<file path="src/rtl/song_sequencer_pkg.sv">
// Shared song-sequencer definitions: field widths, the end-of-song duration marker and FSM state codes.
// ROM word layout is {note, duration}; a zero duration terminates a song.
package song_sequencer_pkg;

    localparam int SONG_W = 2;
    localparam int IDX_W  = 5;
    localparam int NOTE_W = 6;
    localparam int DUR_W  = 6;

    localparam int ADDR_W = SONG_W + IDX_W;
    localparam int WORD_W = NOTE_W + DUR_W;

    localparam logic [DUR_W-1:0] END_DURATION = '0;
    localparam logic [IDX_W-1:0] IDX_LAST     = '1;

    typedef enum logic [2:0] {
        S_IDLE      = 3'd0,
        S_FETCH     = 3'd1,
        S_DECODE    = 3'd2,
        S_WAIT_NOTE = 3'd3,
        S_END       = 3'd4
    } state_t;

    function automatic logic [NOTE_W-1:0] word_note(input logic [WORD_W-1:0] w);
        return w[WORD_W-1:DUR_W];
    endfunction

    function automatic logic [DUR_W-1:0] word_dur(input logic [WORD_W-1:0] w);
        return w[DUR_W-1:0];
    endfunction

endpackage

</file>
<file path="src/rtl/song_sequencer_dffre.sv">
// Generic register with synchronous active-high reset and load enable; 1-cycle latency, no backpressure.
module song_sequencer_dffre #(
    parameter int W = 1
) (
    input  logic         clk_i,
    input  logic         reset_i,
    input  logic         en_i,
    input  logic [W-1:0] d_i,
    output logic [W-1:0] q_o
);

    always_ff @(posedge clk_i) begin
        if (reset_i) begin
            q_o <= '0;
        end else if (en_i) begin
            q_o <= d_i;
        end
    end

endmodule

</file>
<file path="src/rtl/song_sequencer.sv">
// Walks a song ROM, pulsing load_note per entry and waiting on the player's note_done; 3 cycles overhead per note.
// play low pauses in WAIT_NOTE only. Macro LOOP_SONG_EN: END restarts the same song while play is high.
module song_sequencer
    import song_sequencer_pkg::*;
(
    input  logic              clk_i,
    input  logic              reset_i,
    input  logic              play_i,
    input  logic [SONG_W-1:0] song_sel_i,
    input  logic              note_done_i,
    output logic [ADDR_W-1:0] rom_addr_o,
    input  logic [WORD_W-1:0] rom_data_i,
    output logic [NOTE_W-1:0] note_out_o,
    output logic [DUR_W-1:0]  duration_out_o,
    output logic              load_note_o,
    output logic              player_en_o,
    output logic              busy_o,
    output logic              song_done_o,
    output logic [IDX_W-1:0]  note_index_o
);

    state_t              state_q;
    logic [ADDR_W-1:0]   rom_addr_q;
    logic [NOTE_W-1:0]   note_q;
    logic [DUR_W-1:0]    dur_q;
    logic                load_q;
    logic                done_q;

    logic [SONG_W-1:0]   song_q;
    logic [SONG_W-1:0]   song_d;
    logic                song_en;
    logic [IDX_W-1:0]    idx_q;
    logic [IDX_W-1:0]    idx_d;
    logic                idx_en;

    logic                start;
    logic                note_fin;
    logic                advance;
    logic                restart;
    logic [NOTE_W-1:0]   rom_note;
    logic [DUR_W-1:0]    rom_dur;

    assign rom_note = word_note(rom_data_i);
    assign rom_dur  = word_dur(rom_data_i);

    // load_q marks the first WAIT_NOTE cycle, where note_done still reflects the previous note.
    always_comb begin
        start    = (state_q == S_IDLE) && play_i;
        note_fin = (state_q == S_WAIT_NOTE) && play_i && !load_q && note_done_i;
        advance  = note_fin && (idx_q != IDX_LAST);
`ifdef LOOP_SONG_EN
        restart  = (state_q == S_END) && play_i;
`else
        restart  = 1'b0;
`endif
        song_d   = song_sel_i;
        song_en  = start;
        idx_en   = start || advance || restart;
        idx_d    = advance ? idx_q + 1'b1 : '0;
    end

    song_sequencer_dffre #(.W(SONG_W)) u_song_reg (
        .clk_i   (clk_i),
        .reset_i (reset_i),
        .en_i    (song_en),
        .d_i     (song_d),
        .q_o     (song_q)
    );

    song_sequencer_dffre #(.W(IDX_W)) u_idx_reg (
        .clk_i   (clk_i),
        .reset_i (reset_i),
        .en_i    (idx_en),
        .d_i     (idx_d),
        .q_o     (idx_q)
    );

    // rom_addr is loaded on entry to FETCH so the ROM word lands during DECODE.
    always_ff @(posedge clk_i) begin
        if (reset_i) begin
            state_q    <= S_IDLE;
            rom_addr_q <= '0;
            note_q     <= '0;
            dur_q      <= '0;
            load_q     <= 1'b0;
            done_q     <= 1'b0;
        end else begin
            load_q <= 1'b0;
            done_q <= 1'b0;
            case (state_q)
                S_IDLE: begin
                    if (start) begin
                        state_q    <= S_FETCH;
                        rom_addr_q <= {song_d, idx_d};
                    end
                end
                S_FETCH: begin
                    state_q <= S_DECODE;
                end
                S_DECODE: begin
                    if (rom_dur == END_DURATION) begin
                        state_q <= S_END;
                        done_q  <= 1'b1;
                    end else begin
                        note_q  <= rom_note;
                        dur_q   <= rom_dur;
                        load_q  <= 1'b1;
                        state_q <= S_WAIT_NOTE;
                    end
                end
                S_WAIT_NOTE: begin
                    if (note_fin) begin
                        if (advance) begin
                            state_q    <= S_FETCH;
                            rom_addr_q <= {song_q, idx_d};
                        end else begin
                            state_q <= S_END;
                            done_q  <= 1'b1;
                        end
                    end
                end
                S_END: begin
                    if (restart) begin
                        state_q    <= S_FETCH;
                        rom_addr_q <= {song_q, idx_d};
                    end else begin
                        state_q <= S_IDLE;
                    end
                end
                default: begin
                    state_q <= S_IDLE;
                end
            endcase
        end
    end

    assign rom_addr_o     = rom_addr_q;
    assign note_out_o     = note_q;
    assign duration_out_o = dur_q;
    assign load_note_o    = load_q;
    assign song_done_o    = done_q;
    assign note_index_o   = idx_q;
    assign busy_o         = (state_q != S_IDLE);
    // Gating is a direct level so a pause stops the player's beat count in the same cycle.
    assign player_en_o    = (state_q == S_WAIT_NOTE) && play_i;

endmodule
</file>
<file path="config.mk">
export PLATFORM = ihp-sg13g2
export DESIGN_NAME = song_sequencer
export DESIGN_NICKNAME = d
export VERILOG_FILES = /design/src/rtl/song_sequencer_pkg.sv /design/src/rtl/song_sequencer_dffre.sv /design/src/rtl/song_sequencer.sv
export SDC_FILE = /design/constraint.sdc
export NUM_CORES = 1
export LEC_CHECK = 0
export ABC_AREA = 1
export BUFFER_PORTS_ARGS = -buffer_cell sg13g2_buf_4
export CORE_MARGIN = 20
export CORE_UTILIZATION = 49
export CTS_CLUSTER_DIAMETER = 120
export DETAILED_ROUTE_END_ITERATION = 10
export HOLD_SLACK_MARGIN = 0.15
export PLACE_DENSITY = 0.84
export RECOVER_POWER = 25
export SLEW_MARGIN = 30
export SYNTH_ARGS = -nofsm -noshare
export SYNTH_HDL_FRONTEND = slang
export SYNTH_SLANG_ARGS = --single-unit
export TNS_END_PERCENT = 10
</file>
<file path="constraint.sdc">
create_clock -name clk_i -period 1.2 [get_ports clk_i]
set_clock_uncertainty 0.05 [all_clocks]
set_input_delay 0.06 -clock clk_i [delete_from_list [all_inputs] [get_ports clk_i]]
set_output_delay 0.06 -clock clk_i [all_outputs]
set_load 0.01 [all_outputs]
</file>
# == Yosys cells after proc, flatten, opt, wreduce, memory -nomap -nowiden ==
# Cells that the tools add are included.
# classes
bitwise_logic,2
n_eq_ne,7
n_reduce_logical,15
n_addsub,1
mux,15
# op_table
cell,count
two-way mux 7 bit,3
case mux 7 bit (2 select lines),1
two-way mux 3 bit,4
case mux 3 bit (4 select lines),1
equality test 3 x 2 -> 1 bit (second input constant),2
zero test 6 bit,1
!= test 2 bit (second input constant),3
adder 5 x 1 -> 5 bit (second input constant),1
logical AND 1 bit,5
two-way mux 5 bit,1
!= test 5 bit (second input constant),1
two-way mux 1 bit,4
AND reduction 2 bit,2
AND reduction 4 bit,1
equality test 3 x 1 -> 1 bit (second input constant),1
zero test 3 bit,1
nonzero test 3 bit,1
NOT 1 bit,2
case mux 1 bit (2 select lines),1
nonzero test 2 bit,1
OR reduction 2 bit,1
zero test 1 bit,1
logical OR 1 bit,1
# word_totals
wordCells,48
in_bits,18
output_inout_bits,28
reg_bits,31

# == Longest topological paths before layout ==
# Gate-level depths: netlist of run 1.
# depth
depth_word,9
ltp_mapped,10
depth_no_buf,10

# == By module ==
# From an unflattened synthesis of run 1, not the netlist that was laid out.
# hier_totals
cells_unflattened,202
hier_area_um2,2933.8
# modules_own_cells
mod,cells_per_inst,area_per_inst_um2,seq_area_each_um2,n_inst
song_sequencer,147,2191.8,1175.7,1
song_sequencer_dffre at u_idx_reg,38,522.5,244.9,1
song_sequencer_dffre at u_song_reg,17,219.5,98.0,1

# == Least setup slack after synthesis of run 1 ==
# Ideal clock, no wire load.
# synth_timing
kind,reg-to-reg
from,register rom_addr_o[0] (netlist name)
to,register u_idx_reg.q_o[3]
slack_ns,0.160
stages_incl_launch_ff,9
period_less_slack_ns,1.040
path_buffers,0
setup_time_ns,0.126
t_required_ns,1.024
arrival_ns,0.864
path_cell_list,dfrbpq_1 > nand2_1 > nor2b_1 > nand3_1 > nand2_2 > nand2_2 > nand2_2 > nand2_1 > a21oi_1
# synth_rtl
element,line,source
end signal: assignment,song_sequencer_dffre.sv:16,q_o <= d_i;
end: declaration,song_sequencer_dffre.sv:9,output logic [W-1:0] q_o

# == Final worst setup path of run 1 ==
# layout_timing
from,register state_q[2]
to,register rom_addr_q[6] (netlist: rom_addr_o[6])
# layout_via
elab_chain_len,7
elab_cells_between_ends,13
cone_classes,4 x eq/ne; 1 x mux; 8 x reduce/logical
# layout_lines
element,line,source
start: declaration,song_sequencer.sv:22,state_t state_q;
start signal: assignment,song_sequencer.sv:81,state_q <= S_IDLE;
start signal: assignment,song_sequencer.sv:93,state_q <= S_FETCH;
start signal: assignment,song_sequencer.sv:98,state_q <= S_DECODE;
equality test 3 x 2 -> 1 bit,"song_sequencer.sv:49, song_sequencer.sv:90",
logical AND 1 bit (3 in series),song_sequencer.sv:49,note_fin = (state_q == S_WAIT_NOTE) && play_i && !load_q && note_done_i;
logical AND 1 bit,song_sequencer.sv:50,advance = note_fin && (idx_q != IDX_LAST);
!= test 2 bit (no source line),--,
AND reduction 4 bit (no source line),--,
end signal: assignment,song_sequencer.sv:94,"rom_addr_q <= {song_d, idx_d};"
end signal: assignment,song_sequencer.sv:115,"rom_addr_q <= {song_q, idx_d};"
end signal: assignment,song_sequencer.sv:125,"rom_addr_q <= {song_q, idx_d};"
end: declaration,song_sequencer.sv:23,logic [ADDR_W-1:0] rom_addr_q;
# Several ways; a longest one is shown, not always the timed one.
# A chain may end at the register's enable or synchronous reset.

==> results of run 1 <==
[cell families after synthesis]
logic type	after synthesis	synth area share
AND/OR/NAND/NOR	52	0.198
AO/OA/AOI/OAI	39	0.152
other	1	0.00310
XOR/XNOR	3	0.0186
buffers and inverters	32	0.0851
flip-flops	26	0.543
[area by class of cell]
cell class                 count  area [µm²]  share of cell area
sequential                    26        1280               0.363
tie                           26         189              0.0535
multi-input combinational     94         875               0.248
inverter                      23         132              0.0376
timing repair buffer          76         994               0.282
clock inverter                 2        10.9             0.00309
clock buffer                   5        45.4              0.0129
[final timing paths]
kind | slack, ns | from | to | cells after the start
min | 0.19 | rom_data_i[3] | state_q[1] | 5
min reg2reg | 0.24 | note_out_o[3] | note_out_o[3] | 2
max reg2reg | 0.10 | state_q[2] | rom_addr_o[6] | 9
max | 0.10 | state_q[2] | rom_addr_o[6] | 9
[where the power goes]
group | switching, µW | internal (µW)
Combinational | 409 | 357
Clock | 182 | 89.1
Sequential | 70.8 | 1440
[per-stage QoR]
stage	hold slack (ns)	std cells	util
finish	0.187	252	0.799
CTS	0.153	250	0.799
floorplan	0.151	178	-
global placement	0.163	227	0.727
global route	0.180	252	0.799
detailed placement	0.165	227	0.727
[per-layer routing]
layer | global-route usage | share of wire | vias up | wire, µm
Metal3 | 0.0910 | 0.38 | 22 | 2040
Metal4 | 0 | 0.017 | 0 | 89
Metal1 | - | - | 680 | -
Metal2 | 0.178 | 0.60 | 574 | 3200
Metal5 | 0 | 0 | - | 0
[sequential cells by signal, summed over array words and instances (netlist names)]
name,cells
u_idx_reg.q_o,3
note_out_o,6
load_note_o,1
duration_out_o,6
u_song_reg.q_o,2
song_done_o,1
rom_addr_o,4
state_q,3
[placed cells by master (no fill, tap or decap), types with 2 or more instances in the layout]
master / Yosys / routed
nand2b_1: 2 / 2
nand2_1: 16 / 16
nand2_2: 4 / 4
buf_1: 8 / 17
dfrbpq_2: 0 / 3
nor3_1: 3 / 2
dlygate4sd3_1: 0 / 17
xor2_1: 2 / 2
dlygate4sd2_1: 0 / 7
nand3_1: 8 / 8
nor2b_1: 4 / 3
buf_2: 1 / 8
inv_1: 21 / 23
nor2b_2: 1 / 2
buf_4: 0 / 32
nor3_2: 1 / 2
dfrbpq_1: 26 / 23
nor2_1: 6 / 6
tiehi: 1 / 26
a21oi_1: 24 / 24
nor2_2: 5 / 5
o21ai_1: 14 / 14
[Yosys cell counts, drive strengths merged]
cell type  instances
dfrbpq            26
a21oi             24
inv               23
nand2             20
o21ai             14
nor2              11
buf                9
nand3              8
nor2b              5
nor3               4
nand2b             3
xor2               2
a22oi              1
and2               1
tiehi              1
xnor2              1
[worst register-to-register path, stage delays in order, from the launching register on]
cell and delay, ns:
dfrbpq_2 0.23, inv_2 0.03, nand3_1 0.16, nor3_2 0.13
nand2_2 0.09, nand2_2 0.06, nand2_2 0.11, inv_4 0.04
nor2_2 0.03, nor2_2 0.05
[what timing repair did]
item / 4_1_cts / 5_1_grt
hold buffers: 16 / 1
endpoints found under the setup margin: 0 / 14
endpoints found under the hold margin: 24 / 2
gates resized for setup: 0 / 7
setup buffers: 0 / 1
==> metrics, run 1 <==
Core Rows 17; via count 1276; gr ovfl total 0; vias in the first global route 1282; Avg WL per Cell 21.1 µm; Top cell by count, worst path nand2_2; Worst EP required 1.24 ns; max_cap viols 0; first-pass GRT wire length 8470 µm; diodes inserted 0; GR Util All Layers 0.0645; CTS root buffer buf_2; maximum clock path buffer count 2; initial antenna violation count 0; core area 4410 µm²; routability cong. 0.524; CP arrival 1.14 ns; Worst Setup Start Kind flip-flop; fin area 3530 µm²; Taps Inserted 0; Layout Nets 270; CP bufs+invs 2; Worst-Margin Slew 0.166 ns; Fin. Hold Viols 0; Tot Pwr 2550 µW; CTS buffer count 5; fin crit period 1.10 ns; Initial DRC Count 65; Final WS setup 0.101 ns; clock sinks 26; Largest stage delay, worst path 0.23 ns; worst-path maximum fanout 5; max-fanout violation count 0; Antenna Nets Post-Route 0; critical path class flip-flop to flip-flop; Clock Pin Slew Worst Setup and Hold Paths 0.08 ns; post-synthesis sequential area ratio 0.543; post-synth top area share 0.543; synth unique cells 24; clock latency on the worst-skew pair 0.21 ns; Synth Instances 153; largest net degree at the start of global routing 9; Final setup viols 0; share of layout cells above drive strength 1 0.234; max frequency 910 MHz; drt pass-1 iters 4; Initial Util 0.531; pre-CTS setup slack 0.0402 ns; period utilization 0.916; number of synthesized register bits 26; syn avg cell area 15.3 µm²; total wire length 5330 µm; slowest CP cell dfrbpq_2; min-delay worst type input pin to flip-flop; Area after DPL 3210 µm²; fin. max-slew vios 0; Warnings, synthesis 1; setup TNS 0 ns; Leak Pwr 0.0823 µW; # DRC 0; endpoint type of the worst setup path flip-flop; die width 109 µm; Cell Chain, Critical Path inv_2, nand3_1, nor3_2, nand2_2, nand2_2, nand2_2, inv_4, nor2_2, nor2_2; port bufs 45; CTS tree done; Peak VDD IR 7940 µV; DP HPWL 4010 µm; full die area 11900 µm²; biggest area consumer among synthesized cells dfrbpq_1; run status completed; Filler Cells Inserted 187; IO Pins 46; Worst slew margin 0.934; H-tree depth 2; Chip Height 109 µm; synth top area cells dfrbpq_1, a21oi_1, o21ai_1; PwrDens 722 nW/µm²; Area Overhead vs Synth 50.4%; Via-to-Cell Ratio 5.06; synthesized area 2340 µm²; Crit path max-delay family simple AND/OR/NAND/NOR gates
(Power assumes the default switching activity.)
==> inputs of run 2 (changes only) <==
CORE_ASPECT_RATIO = 0.8   (was default)
CORE_UTILIZATION = 45   (was 49)
PLACE_DENSITY = 0.81   (was 0.84)
clock period = 1 ns   (was 1.2 ns; I/O delays follow)
==> run 2 against run 1 <==
Against the previous run:
- the run now ends with setup timing unresolved
- core utilization down 3.4 points
- total power rose by 28%
- setup slack lost 0.24 ns
- sequential share of layout area decreased by 1.8 points
- routed wire length is 5.0% higher
- clock power rose by 52%
- die area is 5.9% higher
- final cell count is 5.6% higher
- global-route usage is 0.18 points lower
- sequential power increased by 21%
- non-clock buffer count grew 14
==> metrics, run 2 (same netlist as run 1, synthesis figures left out) <==
failing checks setup timing; Metal2 usage 0.180 (was 0.178); Top cell by count, worst path nand2_2 (unchanged); min-delay worst type input pin to flip-flop (unchanged); full die area 12600 µm² (was 11900 µm²); total wire length 5600 µm (was 5330 µm); most common cell after layout, fill and taps aside buf_4 (unchanged); routability cong. 0.515 (was 0.524); Layout Nets 284 (was 270); CTS tree done (unchanged); Worst EP required 1.03 ns (was 1.24 ns); CTS buffer count 5 (unchanged); fin. max-slew vios 0 (unchanged); Taps Inserted 0 (unchanged); CTS root buffer buf_4 (was buf_2); Worst Setup Start Kind flip-flop (unchanged); # DRC 0 (unchanged); clock sinks 26 (unchanged); DP HPWL 4110 µm (was 4010 µm); share of layout cells above drive strength 1 0.282 (was 0.234); Final setup viols 22 (was 0); RSZ-0062 raised after global routing true; Core Rows 16 (was 17); slowest CP cell dfrbpq_2 (unchanged); Via-to-Cell Ratio 5.09 (was 5.06); largest net degree at the start of global routing 9 (unchanged); GR Util Metal4 0 (unchanged); vias in the first global route 1360 (was 1282); max_cap viols 0 (unchanged); Cell Chain, Critical Path nand3_1, nor3_2, nand2_2, nand2_2, nand2_2, nand2_1, a21oi_1 (was inv_2, nand3_1, nor3_2, nand2_2, nand2_2, nand2_2, inv_4, nor2_2, nor2_2); GR Util All Layers 0.0627 (was 0.0645); Peak VDD IR 7980 µV (was 7940 µV); IO Pins 46 (unchanged); Metal3 usage 0.0829 (was 0.0910); GRT Max-Usage Layer Metal2 (unchanged); core area 4850 µm² (was 4410 µm²); fin crit period 1.14 ns (was 1.10 ns); Largest stage delay, worst path 0.21 ns (was 0.23 ns); Worst slew margin 0.926 (was 0.934); Final WS setup -0.137 ns (was 0.101 ns); PwrDens 881 nW/µm² (was 722 nW/µm²); worst-path maximum fanout 5 (unchanged); Area Overhead vs Synth 58.2% (was 50.4%); critical path class flip-flop to flip-flop (unchanged); Antenna Nets Post-Route 0 (unchanged); Chip Height 105 µm (was 109 µm); run status finished, violations left (was completed); max frequency 880 MHz (was 910 MHz); Worst-Margin Slew 0.185 ns (was 0.166 ns); max-fanout violation count 0 (unchanged); Avg WL per Cell 21.0 µm (was 21.1 µm); clock latency on the worst-skew pair 0.19 ns (was 0.21 ns); maximum clock path buffer count 2 (unchanged); first-pass GRT wire length 8810 µm (was 8470 µm); pre-CTS setup slack -0.0706 ns (was 0.0402 ns); die width 121 µm (was 109 µm); initial antenna violation count 0 (unchanged); H-tree depth 2 (unchanged); diodes inserted 0 (unchanged); period utilization 1.14 (was 0.916); setup TNS -1.65 ns (was 0 ns); gr ovfl total 0 (unchanged); via count 1355 (was 1276); Initial Util 0.484 (was 0.531); Clock Pin Slew Worst Setup and Hold Paths 0.05 ns (was 0.08 ns); Fin. Hold Viols 0 (unchanged); CP arrival 1.16 ns (was 1.14 ns); endpoint type of the worst setup path flip-flop (unchanged); Initial DRC Count 52 (was 65); port bufs 45 (unchanged); Leak Pwr 0.104 µW (was 0.0823 µW); most frequent cells in the layout buf_4, buf_1, tiehi (was buf_4, tiehi, a21oi_1); drt pass-1 iters 4 (unchanged)
[run 2: cell types whose count changed in the layout (fill, tap and decap cells not counted), moves of 3 or more]
cell,delta
dlygate4sd2_1,-4
nand2_2,+3
buf_1,+10
buf_2,-5
buf_4,+13
nand2_1,-3
[run 2: path summary, 6_finish.rpt]
check,slack [ns],endpoint,start,depth (start not counted)
hold / removal,0.17,note_out_o[4],reset_i,5
hold reg to reg,0.24,note_out_o[1],note_out_o[1],2
setup / recovery,-0.14,u_idx_reg.q_o[1],state_q[0],7
setup reg to reg,-0.14,u_idx_reg.q_o[1],state_q[0],7
[run 2: what timing repair did]
| item | in CTS | in global routing |
|---|---|---|
| hold endpoints to repair | 26 | 4 |
| pin swaps | 4 | 7 |
| setup buffers | 6 | 3 |
| setup endpoints to repair | 13 | 26 |
| hold buffers | 16 | 1 |
| resized for setup | 5 | 8 |
[run 2: power breakdown]
group	internal, µW	switching (µW)
clock	191	220
sequential	1740	86.6
combinational	507	524
total	2440	831
[run 2: worst max-delay path: cells and delay by family (launching register included)]
kind | cells | cell delay (ns)
simple gates | 6 | 0.69
compound gates | 1 | 0.06
flops | 1 | 0.21
[run 2: layout make-up]
cell class | count | area (µm²)
Tie cell | 26 | 189
Timing Repair Buffer | 90 | 1120
Inverter | 23 | 136
Clock inverter | 2 | 10.9
Clock buffer | 5 | 72.6
Sequential cell | 26 | 1280
Multi-Input combinational cell | 94 | 896
Fill cell | 200 | 1140
[run 2: per-layer routing]
metal   routed length (µm)  up-vias
Metal1                   -      704
Metal2                3430      613
Metal3                1990       38
Metal4                 170        0
Metal5                   0        -
[run 2: per-stage QoR]
stage                      util  power [µW]  instance area (µm²)  std cells  hold WS (ns)
after floorplan               -        2310                 2530        178         0.141
after detailed placement  0.674        2770                 3270        233         0.159
after global placement    0.674        2730                 3270        233         0.155
final                     0.765        3270                 3710        266         0.167
after CTS                 0.758        3250                 3670        262       -0.0443
after global routing      0.765        3430                 3710        266         0.185
==> inputs of run 3 (changes only) <==
CORE_UTILIZATION = 40   (was 45)
PLACE_DENSITY = 0.74   (was 0.81)
==> run 3 against run 2 <==
Against the previous run:
- the run still ends with setup timing unresolved
- sequential cell count is the same
- total power shrank 2.1%
- final cell count shrank 1.1%
- die area grew 8.0%
- register-to-register slack gained 0.08 ns
- critical path type unchanged
==> metrics, run 3 (same netlist as run 1, synthesis figures left out) <==
run status finished, violations left (unchanged); failing checks setup timing (unchanged); routability cong. 0.520 (was 0.515); Final setup viols 10 (was 22); maximum clock path buffer count 2 (unchanged); min-delay worst type input pin to flip-flop (unchanged); Largest stage delay, worst path 0.20 ns (was 0.21 ns); Cell Count, Final, Fillers Out 263 (was 266); Initial Util 0.429 (was 0.484); Leak Pwr 0.137 µW (was 0.104 µW); RSZ-0062 raised after global routing true (unchanged); CTS buffer count 5 (unchanged); worst-path maximum fanout 5 (unchanged); die width 126 µm (was 121 µm); CTS tree done (unchanged); combinational power share 0.304 (was 0.316); Worst-Margin Slew 0.180 ns (was 0.185 ns); Core Rows 17 (was 16); Area after DPL 3270 µm² (about the same); most frequent cells in the layout buf_4, tiehi, a21oi_1 (was buf_4, buf_1, tiehi); most common cell after layout, fill and taps aside buf_4 (unchanged); clock latency on the worst-skew pair 0.19 ns (about the same); Psw 769 µW (was 831 µW); fin crit period 1.06 ns (was 1.14 ns); fin. max-slew vios 0 (unchanged); gr ovfl total 0 (unchanged); Layout Nets 281 (was 284); register share of total power 0.569 (was 0.558); Area Overhead vs Synth 57.4% (was 58.2%); via count 1246 (was 1355); Worst Setup Start Kind flip-flop (unchanged); switching share of power 0.240 (was 0.254); Metal4 WL 104 µm (was 170 µm); # DRC 0 (unchanged); share of layout cells above drive strength 1 0.274 (was 0.282); endpoint type of the worst setup path flip-flop (unchanged); CP arrival 1.09 ns (was 1.16 ns); post-layout util 0.676 (was 0.765); core area 5460 µm² (was 4850 µm²); max-fanout violation count 0 (unchanged); clock sinks 26 (unchanged); Metal3 wire length 2220 µm (was 1990 µm); fin area 3690 µm² (was 3710 µm²); IO Pins 46 (unchanged); Initial DRC Count 54 (was 52); H-tree depth 2 (unchanged); Chip Height 108 µm (was 105 µm); CTS root buffer buf_4 (unchanged); total wire length 4950 µm (was 5600 µm); Metal2 wire length 2630 µm (was 3430 µm); Worst slew margin 0.928 (was 0.926); first-pass GRT wire length 7830 µm (was 8810 µm); internal power 2430 µW (was 2440 µW); DP HPWL 3790 µm (was 4110 µm); largest net degree at the start of global routing 8 (was 9); Taps Inserted 0 (unchanged); Cell Chain, Critical Path buf_1, nor2_2, nand2b_2, nand2_1, nor2b_2, nand2_2, inv_4, nor2_2, nor2_2 (was nand3_1, nor3_2, nand2_2, nand2_2, nand2_2, nand2_1, a21oi_1); Clock power frac 0.127 (was 0.126); Peak VDD IR 4960 µV (was 7980 µV); CP bufs+invs 2 (was 0); period utilization 1.06 (was 1.14); full die area 13600 µm² (was 12600 µm²); max frequency 944 MHz (was 880 MHz); GR Util All Layers 0.0522 (was 0.0627); slowest CP cell dfrbpq_2 (unchanged); Crit path max-delay family simple AND/OR/NAND/NOR gates (unchanged); critical path class flip-flop to flip-flop (unchanged); initial antenna violation count 0 (unchanged); Top cell by count, worst path nor2_2 (was nand2_2); diodes inserted 0 (unchanged); Clock Pin Slew Worst Setup and Hold Paths 0.05 ns (about the same); Worst EP required 1.03 ns (about the same); Antenna Nets Post-Route 0 (unchanged); vias in the first global route 1261 (was 1360); Avg WL per Cell 18.8 µm (was 21.0 µm); placed insts 233 (unchanged); Via-to-Cell Ratio 4.74 (was 5.09); max_cap viols 0 (unchanged); PwrDens 867 nW/µm² (was 881 nW/µm²); Final WS setup -0.0591 ns (was -0.137 ns); Fin. Hold Viols 0 (unchanged); port bufs 45 (unchanged); drt pass-1 iters 4 (unchanged)
-- run 3: changes by cell type in the layout (fill, tap and decap cells not counted), sizes merged --
cell and delta:
dlygate4sd2 +3, buf -6
-- run 3: area by class of cell --
class / instances / area (µm²)
inverter: 23 / 134
timing repair buffer: 87 / 1120
multi-input combinational: 94 / 884
fill: 274 / 1770
sequential: 26 / 1280
tie: 26 / 189
clock inverter: 2 / 10.9
clock buffer: 5 / 72.6
-- run 3: final timing paths --
check / start / end / slack, ns / depth (start not counted)
min: note_done_i / u_idx_reg.q_o[2] / 0.19 / 6
max: state_q[2] / rom_addr_o[6] / -0.06 / 9
max reg2reg: state_q[2] / rom_addr_o[6] / -0.06 / 9
min reg2reg: note_out_o[1] / note_out_o[1] / 0.24 / 2
-- run 3: what timing repair did --
| item | CTS | global route |
|---|---|---|
| pin swaps | 3 | 0 |
| resized for setup | 6 | 3 |
| hold endpoints to repair | 26 | 1 |
| setup buffers | 4 | 2 |
| endpoints found under the setup margin | 12 | 26 |
| hold buffers | 16 | 1 |
-- run 3: tightest hold or removal path: stages --
cell      delay (ns)
buf_4           0.06
nand2b_1        0.05
nor3_2          0.05
buf_1           0.10
nand2_1         0.04
a21oi_1         0.05
-- run 3: power groups by stage --
stage               Clock [µW]  Sequential [µW]  Combinational [µW]
floorplan                    0             1860                 450
global placement             0             1840                 902
detailed placement           0             1840                 913
CTS                        417             1830                 969
global route               450             1840                1090
finish                     406             1820                 974
-- run 3: stage by stage --
step	TNS [ns]	hold slack (ns)	setup slack [ns]	total power, µW
detailed placement	-0.384	0.158	-0.0596	2750
CTS	-0.267	0.177	-0.0413	3220
finish	-0.336	0.185	-0.0591	3200
global placement	-0.149	0.158	-0.0405	2740
floorplan	-0.00707	0.141	-0.00354	2310
global route	-2.16	0.203	-0.147	3380
-- run 3: layer usage --
metal,GRT usage,share of wire
Metal5,0,0
Metal4,0.00270,0.021
Metal3,0.0843,0.45
Metal2,0.127,0.53
